### config.mk
export PLATFORM = asap7
export DESIGN_NAME = dcache_wb_controller
export DESIGN_NICKNAME = d
export VERILOG_FILES = /design/src/rtl/dcache_wb_controller.sv
export SDC_FILE = /design/constraint.sdc
export NUM_CORES = 1
export LEC_CHECK = 0
export BUFFER_PORTS_ARGS = -buffer_cell BUFx2_ASAP7_75t_R
export CAP_MARGIN = 10
export CORE_MARGIN = 1
export CORE_UTILIZATION = 40
export CORNER = WC
export DETAILED_ROUTE_END_ITERATION = 6
export PLACE_DENSITY = 0.75
export SETUP_SLACK_MARGIN = 20.0
export SLEW_MARGIN = 0
export SYNTH_ARGS = -nofsm -noshare
export SYNTH_HDL_FRONTEND = slang
export SYNTH_SLANG_ARGS = --single-unit
### constraint.sdc
# times in ps, capacitances in fF
create_clock -name clk -period 380 [get_ports clk]
set_clock_uncertainty 15 [all_clocks]
set_input_delay 114 -clock clk [delete_from_list [all_inputs] [get_ports clk]]
set_output_delay 114 -clock clk [all_outputs]
set_load 2 [all_outputs]
### src/rtl/dcache_wb_controller.sv
// Write-back data-cache controller: sequences dirty-line eviction and refill between L1 and L2.
// Optional whole-cache write-back walk is compiled in when DCACHE_FLUSH_ALL_EN is defined.

package dcache_wb_pkg;
  typedef enum logic [1:0] {
    MO_LOAD    = 2'd0,
    MO_STORE   = 2'd1,
    MO_UNKNOWN = 2'd3
  } memory_operation_e;
endpackage

module dcache_wb_controller
  import dcache_wb_pkg::*;
#(
  parameter int WORDS_PER_LINE = 4,
  parameter int NUM_SETS       = 64,
  localparam int WI            = $clog2(WORDS_PER_LINE),
  localparam int SI            = $clog2(NUM_SETS)
) (
  input  logic              clk,
  input  logic              reset_n,
  input  logic              hit,
  input  logic              dirty_miss,
  input  logic              clean_miss,
  input  logic              l2_fetched_word_valid,
  input  logic              l2_store_ack,
  output logic              l2_req_valid,
  output memory_operation_e l2_req_type,
  output logic [WI-1:0]     word_index,
  output logic              flush_mode,
  output logic              load_mode,
  output logic              write_word_en,
  output logic              clear_selected_dirty_bit,
  output logic              clear_selected_valid_bit,
  output logic              finish_new_line_install,
  output logic              set_new_l2_block_address,
  input  logic              flush_all_req,
  input  logic              selected_dirty,
  output logic              set_index_override,
  output logic [SI-1:0]     set_index,
  output logic              flush_all_done,
  output logic              busy,
  output logic [2:0]        state_dbg
);

  localparam logic [2:0] ST_IDLE       = 3'd0;
  localparam logic [2:0] ST_FLUSH      = 3'd1;
  localparam logic [2:0] ST_LOAD       = 3'd2;
`ifdef DCACHE_FLUSH_ALL_EN
  localparam logic [2:0] ST_WALK_CHECK = 3'd3;
  localparam logic [2:0] ST_WALK_FLUSH = 3'd4;
`endif

  localparam logic [WI-1:0] LAST_WORD = WI'(WORDS_PER_LINE - 1);

  logic [2:0]    state, state_next;
  logic [WI-1:0] word_cnt, word_next;

  // Handshake: while l2_req_valid is high the request (type, word_index) is held stable;
  // a word moves only in a cycle where l2_store_ack (STORE) or l2_fetched_word_valid (LOAD) is high.

`ifdef DCACHE_FLUSH_ALL_EN
  localparam logic [SI-1:0] LAST_SET = SI'(NUM_SETS - 1);
  logic [SI-1:0] set_cnt, set_next;
  assign set_index = set_cnt;
`else
  logic unused_flush_inputs;
  assign unused_flush_inputs = flush_all_req ^ selected_dirty;
  assign set_index = '0;
`endif

  assign word_index = word_cnt;
  assign busy       = (state != ST_IDLE);
  assign state_dbg  = state;

  always_comb begin
    state_next               = state;
    word_next                = word_cnt;
`ifdef DCACHE_FLUSH_ALL_EN
    set_next                 = set_cnt;
`endif
    l2_req_valid             = 1'b0;
    l2_req_type              = MO_LOAD;
    flush_mode               = 1'b0;
    load_mode                = 1'b0;
    write_word_en            = 1'b0;
    clear_selected_dirty_bit = 1'b0;
    clear_selected_valid_bit = 1'b0;
    finish_new_line_install  = 1'b0;
    set_new_l2_block_address = 1'b0;
    set_index_override       = 1'b0;
    flush_all_done           = 1'b0;
    case (state)
      ST_IDLE: begin
        if (hit) begin
          state_next = ST_IDLE;
        end else if (dirty_miss) begin
          set_new_l2_block_address = 1'b1;
          word_next                = '0;
          state_next               = ST_FLUSH;
        end else if (clean_miss) begin
          set_new_l2_block_address = 1'b1;
          word_next                = '0;
          state_next               = ST_LOAD;
`ifdef DCACHE_FLUSH_ALL_EN
        end else if (flush_all_req) begin
          set_next   = '0;
          state_next = ST_WALK_CHECK;
`endif
        end
      end
      ST_FLUSH: begin
        l2_req_valid = 1'b1;
        l2_req_type  = MO_STORE;
        flush_mode   = 1'b1;
        if (l2_store_ack) begin
          word_next = word_cnt + 1'b1;
          if (word_cnt == LAST_WORD) begin
            set_new_l2_block_address = 1'b1;
            clear_selected_dirty_bit = 1'b1;
            clear_selected_valid_bit = 1'b1;
            word_next                = '0;
            state_next               = ST_LOAD;
          end
        end
      end
      ST_LOAD: begin
        l2_req_valid = 1'b1;
        l2_req_type  = MO_LOAD;
        load_mode    = 1'b1;
        if (l2_fetched_word_valid) begin
          write_word_en = 1'b1;
          word_next     = word_cnt + 1'b1;
          if (word_cnt == LAST_WORD) begin
            finish_new_line_install = 1'b1;
            state_next              = ST_IDLE;
          end
        end
      end
`ifdef DCACHE_FLUSH_ALL_EN
      ST_WALK_CHECK: begin
        set_index_override = 1'b1;
        if (selected_dirty) begin
          set_new_l2_block_address = 1'b1;
          word_next                = '0;
          state_next               = ST_WALK_FLUSH;
        end else if (set_cnt == LAST_SET) begin
          flush_all_done = 1'b1;
          state_next     = ST_IDLE;
        end else begin
          set_next = set_cnt + 1'b1;
        end
      end
      ST_WALK_FLUSH: begin
        l2_req_valid       = 1'b1;
        l2_req_type        = MO_STORE;
        flush_mode         = 1'b1;
        set_index_override = 1'b1;
        if (l2_store_ack) begin
          word_next = word_cnt + 1'b1;
          // Walk write-back keeps the line valid; only the dirty bit is retired.
          if (word_cnt == LAST_WORD) begin
            clear_selected_dirty_bit = 1'b1;
            if (set_cnt == LAST_SET) begin
              flush_all_done = 1'b1;
              state_next     = ST_IDLE;
            end else begin
              set_next   = set_cnt + 1'b1;
              state_next = ST_WALK_CHECK;
            end
          end
        end
      end
`endif
      default: begin
        l2_req_valid             = 1'bx;
        l2_req_type              = MO_UNKNOWN;
        flush_mode               = 1'bx;
        load_mode                = 1'bx;
        write_word_en            = 1'bx;
        clear_selected_dirty_bit = 1'bx;
        clear_selected_valid_bit = 1'bx;
        finish_new_line_install  = 1'bx;
        set_new_l2_block_address = 1'bx;
        set_index_override       = 1'bx;
        flush_all_done           = 1'bx;
        word_next                = '0;
        state_next               = ST_IDLE;
      end
    endcase
  end

  always_ff @(posedge clk) begin
    if (!reset_n) begin
      state    <= ST_IDLE;
      word_cnt <= '0;
    end else begin
      state    <= state_next;
      word_cnt <= word_next;
    end
  end

`ifdef DCACHE_FLUSH_ALL_EN
  always_ff @(posedge clk) begin
    if (!reset_n) begin
      set_cnt <= '0;
    end else begin
      set_cnt <= set_next;
    end
  end
`endif

endmodule

==> metrics.yaml, run 1 <==
run_status:
  status: "complete, but fails checks"
  failed_checks: "negative setup slack"
power_and_ir_drop:
  p_per_area_nw_per_um2: 4770
  peakVddDrop_uv: 1760
  power.leakage_nw: 204
  finalPower_mw: 0.0563
cts:
  clock_latency_ps: 49
  cts_root_buffer: "BUFx2"
  cts_tree: "built"
  htreeDepth: 1
  cts_hold_buf: 0
  clockBufferDepth: 2
  numCtsBuffers: 3
  clkSlewWorstSetupHoldPaths_ps: 14
  clock_sinks: 4
layout:
  utilization_pct: 77.0
  antenna_cells: 0
  drive_gt1_share_pct: 62.1
  nNetsFinal: 114
  fillers: 96
  area_growth_pct: 75.9
  layout_common_cells: "BUFx2, BUFx6f, TIELOx1, AND3x1, BUFx3"
  final_common_cell: "BUFx2"
grt:
  grtUsageTotal_pct: 6.24
  grt_max_degree: 9
  grt_pass1_vias: 613
  overflow: 0
  grt_first_pass_wirelength_um: 269
routing:
  first_iter_violations: 0
  via_per_inst: 5.34
  vias: 700
  drc: 0
  routed_wirelength_um: 185
  ant_nets: 0
  wire_per_inst_um: 1.41
  firstDrtPassIters: 1
floorplanning:
  die_w_um: 6.09
  die_y_um: 6.09
  io_pins: 33
  rows: 14
  core_area_um2: 15.3
  dieArea_um2: 37.1
  start_util_pct: 43.8
synth:
  syn-cell-area_um2: 6.71
  synth_area_leaders: "DFFHQNx1, BUFx2, AND3x1"
  yosysUniqueCellTypes: 23
  yosysTopAreaCellShare_pct: 17.4
  yosys_register_bits: 4
  ys_warn_count: 1
  yosysTopAreaCell: "DFFHQNx1"
  seq_area_frac_synth_pct: 17.4
  synth.avg_cell_area_um2: 0.105
  syn-instance-count: 64
setup_path:
  worstSetupPathType: "reg2out"
  cp_max_fo: 2
  startpoint: "state_dbg[0]$_SDFFE_PN0P_"
  cp-start-kind: "register"
  reg2reg_from: "state_dbg[1]$_SDFFE_PN0P_"
  cp.arrival_ps: 298
  required_ps: 251
  endpoint_kind: "primary output"
placement:
  dp_hpwl_um: 120
  numPortBuffers: 21
  gp_congestion: 0.492
sta:
  setup_viol: 10
  relSlewSlack_pct: 86.8
  rsz0062_at_grt: "yes"
  finalCritPeriodShare_pct: 112
  clock.fmax_mhz: 2340
  hold_slack_ps: 88.4
  maxSlewViolCount: 0
  worstMarginPinSlew_ps: 42.1
  hold_violations: 0
  setup_slack_ps: -47.5
  fin_crit_ps: 427
worst_hold_path:
  min_from: "reset_n"
  hold_class: "in2reg"
run:
  cap_viol_max_count: 0
-- synth_stat cells (all sizes together) --
library cell and instances:
AND2 2, AND3 9, AND4 1, AO21 3, AO22 1, AO32 1
AO33 1, BUF 15, DFFHQN 4, INV 8, NAND2 3, NOR2 4
OA21 2, OA211 2, OA31 1, OR3 3, TIELO 1, XNOR2 2
XOR2 1
-- critical path: stages, from the launching register on --
cell and delay [ps]:
DFFHQNx1 77, BUFx6f 36, INVx8 11, AND3x1 22, AO21x1 33, AO22x2 42, BUFx6f 27
-- final timing paths --
kind                                                    to  slack [ps]  cells after the start
worst max register to register  word_index[1]$_SDFFE_PN0P_         -11                      8
worst min-delay path            word_index[0]$_SDFFE_PN0P_          88                      2
worst max-delay path              set_new_l2_block_address         -47                      6
worst min register to register   state_dbg[1]$_SDFFE_PN0P_         138                      4
-- final cells by class --
type,count,area (um^2),share of cell area (%)
repair buffers,43,4.65,39.4
multi-input cells,36,4.04,34.2
flip-flops and latches,4,1.17,9.89
well taps,28,0.816,6.92
inverters,8,0.510,4.33
tie cells,9,0.394,3.34
clock buffers,3,0.219,1.85
-- cells by family (layout without fill, tap and decap cells) --
kind of cell	count (synthesis)	after routing	synth area share [%]
buffers and inverters	23	54	26.3
flip-flops	4	4	17.4
AND/OR/NAND/NOR	22	22	28.9
XOR/XNOR	3	3	7.17
AO/OA/AOI/OAI	11	11	19.6
other	1	9	0.652
-- flip-flops by register name (all words and copies together), names as in the netlist --
| signal | count |
|---|---|
| word_index | 2 |
| state_dbg | 2 |
-- metal layers --
layer | up-vias | routed length [um] | global-route usage (%)
M7 | - | 0 | 0
M6 | 0 | 0 | 0
M5 | 0 | 15 | 4.61
M4 | 20 | 20 | 3.90
M3 | 45 | 92 | 12.3
M2 | 364 | 56 | 10.0
M1 | 271 | - | -
-- per-stage QoR --
step | TNS, ps | worst slack [ps] | cells | area, um^2
after floorplan | 0 | 0.0995 | 72 | 7.26
after global placement | -41.7 | -36.5 | 117 | 9.32
after detailed placement | -41.2 | -36.9 | 117 | 9.32
after CTS | -163 | -45.2 | 127 | 10.7
after global routing | -360 | -57.4 | 131 | 11.8
final | -244 | -47.5 | 131 | 11.8
-- report_power, final --
part           internal (mW)  switching, mW
registers             0.0114       0.000471
clock network        0.00616        0.00354
logic                 0.0198         0.0147
-- what timing repair did --
action,CTS,global route
pin swaps,2,4
endpoints found under the setup margin,13,15
setup buffers,7,4
resized for setup,22,22
Power figures use the tool's default switching activity.
==> run 2: changes to the inputs <==
- CORE_UTILIZATION: 40 -> 39
- MAX_ROUTING_LAYER: not set -> M5
- PLACE_DENSITY: 0.75 -> 0.76
- clock period: 380 -> 365 ps (I/O delays scaled with it)
==> metrics.yaml, run 2 (synthesized netlist as in run 1, its figures left out) <==
sta:
  setup_slack_ps: -60.1
  hold_violations: 0
  clock.fmax_mhz: 2350
  finalCritPeriodShare_pct: 116
  worstMarginPinSlew_ps: 88.3
  fin_crit_ps: 425
  relSlewSlack_pct: 72.4
  maxSlewViolCount: 0
  setup_viol: 12
  rsz0062_at_grt: "yes"
grt:
  grtUsageTotal_pct: 7.82
  grt_max_degree: 8
  grt_first_pass_wirelength_um: 275
  overflow: 0
  grt_pass1_vias: 698
power_and_ir_drop:
  peakVddDrop_uv: 2180
  sequentialPowerShare_pct: 23.7
  internal_power_mw: 0.0360
  p_per_area_nw_per_um2: 4810
  power.switching_mw: 0.0183
  swShare_pct: 33.6
  comb_power_share_pct: 57.4
  clock_power_share_pct: 18.9
  power.leakage_nw: 193
layout:
  area_growth_pct: 68.9
  final_common_cell: "BUFx2"
  post-route-cell-area_um2: 11.3
  nNetsFinal: 115
  instances_no_fill: 134
  drive_gt1_share_pct: 61.5
  antenna_cells: 0
  layout_common_cells: "BUFx2, BUFx6f, TIELOx1, AND3x1"
placement:
  postPlaceCellArea_um2: 9.37
  dpl.cell_count: 121
  dp_hpwl_um: 130
  numPortBuffers: 21
  gp_congestion: 0.601
cts:
  cts_hold_buf: 0
  clock_sinks: 4
  htreeDepth: 1
  clock_latency_ps: 50
  clkSlewWorstSetupHoldPaths_ps: 15
  numCtsBuffers: 3
  clockBufferDepth: 2
  cts_tree: "built"
  cts_root_buffer: "BUFx2"
setup_path:
  cpPeakStageDelay_ps: 78
  cp_max_fo: 5
  crit_top_cell: "BUFx6f"
  required_ps: 241
  path_cells: "BUFx6f -> INVx8 -> AND3x1 -> AO21x1 -> AO22x2 -> BUFx6f"
  cp-start-kind: "register"
  slowest_stage: "DFFHQNx1"
  path_buf_inv: 3
  worstSetupPathType: "reg2out"
  endpoint_kind: "primary output"
  cp.arrival_ps: 301
  cp_top_family: "flip-flops"
floorplanning:
  die_y_um: 6.15
  io_pins: 33
  rows: 15
  core_area_um2: 16.6
  die_w_um: 6.15
  start_util_pct: 40.4
  dieArea_um2: 37.8
run:
  cap_viol_max_count: 0
routing:
  wire_per_inst_um: 1.28
  firstDrtPassIters: 3
  drc: 0
  via_per_inst: 4.95
  ant_nets: 0
  vias: 663
  routed_wirelength_um: 171
  first_iter_violations: 6
run_status:
  status: "complete, but fails checks"
  failed_checks: "negative setup slack"
worst_hold_path:
  hold_class: "in2reg"
run 2: stage by stage:
step	hold WS [ps]	TNS (ps)	worst slack, ps	utilization (%)	total power, mW
finish	82.2	-406	-60.1	68.2	0.0545
global route	82.1	-514	-66.0	68.2	0.0564
CTS	82.0	-336	-59.3	66.6	0.0536
detailed placement	137	-62.2	-45.0	56.4	0.0367
global placement	137	-59.3	-43.2	56.4	0.0365
floorplan	98.4	-19.4	-10.4	-	0.0311
run 2: final timing paths:
path / startpoint / to / slack, ps / depth (start not counted)
hold / removal: reset_n / state_dbg[0]$_SDFFE_PN0P_ / 82 / 2
setup reg to reg: state_dbg[1]$_SDFFE_PN0P_ / word_index[1]$_SDFFE_PN0P_ / 4 / 5
setup / recovery: state_dbg[0]$_SDFFE_PN0P_ / set_new_l2_block_address / -60 / 6
hold reg to reg: state_dbg[1]$_SDFFE_PN0P_ / state_dbg[0]$_SDFFE_PN0P_ / 135 / 2
run 2: metal layers:
metal | up-vias | wire, um | track usage, %
M7 | - | 0 | -
M6 | 0 | 0 | -
M5 | 0 | 10 | 2.06
M4 | 13 | 20 | 4.73
M3 | 39 | 82 | 12.0
M2 | 338 | 57 | 10.7
M1 | 273 | - | -
run 2: what timing repair did:
item | in CTS | in global routing
pin swaps | 3 | 0
endpoints found under the setup margin | 16 | 16
gates resized for setup | 33 | 6
hold endpoints to repair | 0 | 0
setup buffers | 8 | 4
run 2: power by group through the flow:
| stage | clock, mW | sequential [mW] | combinational (mW) |
|---|---|---|---|
| after global placement | 0 | 0.0131 | 0.0234 |
| after detailed placement | 0 | 0.0131 | 0.0236 |
| final | 0.0103 | 0.0129 | 0.0313 |
| after floorplan | 0 | 0.0131 | 0.0179 |
| after global routing | 0.0109 | 0.0130 | 0.0325 |
| after CTS | 0.0103 | 0.0129 | 0.0304 |
run 2: layout make-up:
class,count,area [um^2]
Clock buffer,3,0.219
Fill cell,109,5.29
Inverter,8,0.525
Multi-Input combinational cell,36,3.98
Sequential cell,4,1.17
Tap cell,30,0.875
Tie cell,9,0.394
Timing Repair Buffer,44,4.17
run 2: worst reg2reg max path: cells and delay by family, from the launching register on:
| family | cells | stage delay [ps] |
|---|---|---|
| AOI/OAI and AO/OA | 2 | 73 |
| xor gates and xnor gates | 1 | 54 |
| buffers and inverters | 1 | 58 |
| DFF | 1 | 106 |
| and+or+nand+nor | 1 | 36 |
==> run 3: changes to the inputs <==
- ABC_AREA: not set -> 1
- BUFFER_PORTS_ARGS: -buffer_cell BUFx2_ASAP7_75t_R -> -buffer_cell BUFx3_ASAP7_75t_R
- CORE_UTILIZATION: 39 -> 40
==> metrics.yaml, run 3 <==
run_status:
  status: "complete, but fails checks"
  failed_checks: "negative setup slack"
cts:
  cts_tree: "built"
  clock_latency_ps: 51
  clkSlewWorstSetupHoldPaths_ps: 15
  htreeDepth: 1
  clockBufferDepth: 2
  clock_sinks: 4
  cts_root_buffer: "BUFx2"
  cts_hold_buf: 0
  numCtsBuffers: 3
routing:
  first_iter_violations: 2
  routed_wirelength_um: 135
  via_per_inst: 4.32
  ant_nets: 0
  wire_per_inst_um: 1.03
  firstDrtPassIters: 3
  vias: 566
  drc: 0
floorplanning:
  start_util_pct: 43.0
  die_w_um: 6.31
  io_pins: 33
  rows: 15
  dieArea_um2: 39.8
  die_y_um: 6.31
  core_area_um2: 17.3
worst_hold_path:
  hold_class: "in2reg"
synth:
  yosysUniqueCellTypes: 23
  seq_area_frac_synth_pct: 15.7
  yosysTopAreaCell: "DFFHQNx1"
  syn-cell-area_um2: 7.44
  yosysTopAreaCellShare_pct: 15.7
  yosysMostFrequentCell: "BUFx2"
  synth_area_leaders: "DFFHQNx1, BUFx2, NOR2x2"
  async_flop_share_pct: 0
  yosys_register_bits: 4
  syn-instance-count: 63
  synth.avg_cell_area_um2: 0.118
  synthTopCellsByCount: "BUFx2, INVx1, NOR2x1"
  synth_ff_type: "DFFHQNx1"
  ys_warn_count: 1
power_and_ir_drop:
  peakVddDrop_uv: 4160
  p_per_area_nw_per_um2: 16000
  power.leakage_nw: 189
  finalPower_mw: 0.192
layout:
  final_common_cell: "BUFx3"
  post-route-cell-area_um2: 12.0
  area_growth_pct: 61.6
  multi_input_area_um2: 4.32
  ff_latch_area_um2: 1.17
  drive_gt1_share_pct: 62.4
  antenna_cells: 0
  fillers: 103
  layout_common_cells: "BUFx3, BUFx2, BUFx6f, TIELOx1"
  utilization_pct: 69.5
  nNetsFinal: 112
setup_path:
  cp_max_fo: 3
  r2r_slack_ps: -7
  worstSetupPathType: "reg2out"
  endpoint_kind: "primary output"
  cp.arrival_ps: 297
  required_ps: 241
  cp-start-kind: "register"
grt:
  grt_pass1_vias: 594
  grt_first_pass_wirelength_um: 237
  grt_max_degree: 5
  grtUsageTotal_pct: 6.25
  overflow: 0
sta:
  fin_tns_setup_ps: -484
  setup_slack_ps: -56.5
  finalCritPeriodShare_pct: 115
  relSlewSlack_pct: 77.1
  maxSlewViolCount: 0
  rsz0062_at_grt: "yes"
  worstMarginPinSlew_ps: 73.4
  clock.fmax_mhz: 2370
  setup_viol: 16
  fin_crit_ps: 421
  hold_violations: 0
run:
  cap_viol_max_count: 0
placement:
  postPlaceCellArea_um2: 10.3
  gp_congestion: 0.513
  numPortBuffers: 21
  dp_slack_ps: -2.32
  dp_hpwl_um: 114
run 3: cell count changes in the layout (fill, tap and decap cells not counted), sizes merged, moves of 2 or more:
cell	previous run	this run
AO21	3	5
NAND3	0	3
AOI21	0	2
AND3	9	2
BUF	47	45
OA211	2	0
NOR2	4	13
run 3: metrics by stage:
stage               instances  hold WS, ps
floorplan                  71         93.3
global placement          121         97.1
detailed placement        121         97.9
CTS                       131         73.6
global route              131         69.7
finish                    131         71.7
run 3: power breakdown:
part | internal [mW] | switching, mW
clock | 0.00642 | 0.00402
combinational | 0.0857 | 0.0730
sequential | 0.0187 | 0.00385
run 3: final timing paths:
check / startpoint / end / cells after the start
max: state_dbg[1]$_SDFFE_PN0P_ / set_new_l2_block_address / 6
min: reset_n / state_dbg[0]$_SDFFE_PN0P_ / 2
min reg2reg: word_index[0]$_SDFFE_PN0P_ / word_index[0]$_SDFFE_PN0P_ / 2
max reg2reg: state_dbg[1]$_SDFFE_PN0P_ / word_index[1]$_SDFFE_PN0P_ / 10
run 3: worst max-delay path: stages, from the launching register on:
cell	delay, ps
DFFHQNx1	78
BUFx6f	38
INVx8	11
NOR2x2	13
AND3x4	41
AO21x1	34
BUFx3	30
run 3: per-layer routing:
| layer | up-vias | share of wire [%] | wire length (um) | track usage [%] |
|---|---|---|---|---|
| M7 | - | 0 | 0 | - |
| M6 | 0 | 0 | 0 | - |
| M1 | 243 | - | - | - |
| M5 | 0 | 12 | 16 | 6.01 |
| M2 | 263 | 35 | 47 | 8.92 |
| M4 | 20 | 6.7 | 9 | 0.825 |
| M3 | 40 | 46 | 62 | 8.29 |
run 3: layout make-up:
| type | count | area share (%) |
|---|---|---|
| Multi-Input combinational cell | 34 | 35.9 |
| Sequential cell | 4 | 9.71 |
| Clock buffer | 3 | 1.82 |
| Tie cell | 9 | 3.28 |
| Inverter | 9 | 4.49 |
| Timing Repair Buffer | 42 | 37.5 |
| Tap cell | 30 | 7.28 |
run 3: logic make-up (layout without fill, tap and decap cells):
logic type | count (synthesis) | count (layout) | synth area share [%]
buffers and inverters | 24 | 54 | 26.5
other | 1 | 9 | 0.588
AND/OR/NAND/NOR | 24 | 24 | 42.9
flip-flops | 4 | 4 | 15.7
AO/OA/AOI/OAI | 9 | 9 | 12.0
XOR/XNOR | 1 | 1 | 2.35
run 3: timing repair:
action	CTS	global route
resized for setup	22	4
setup buffers	7	3
setup endpoints to repair	16	18
pin swaps	5	4
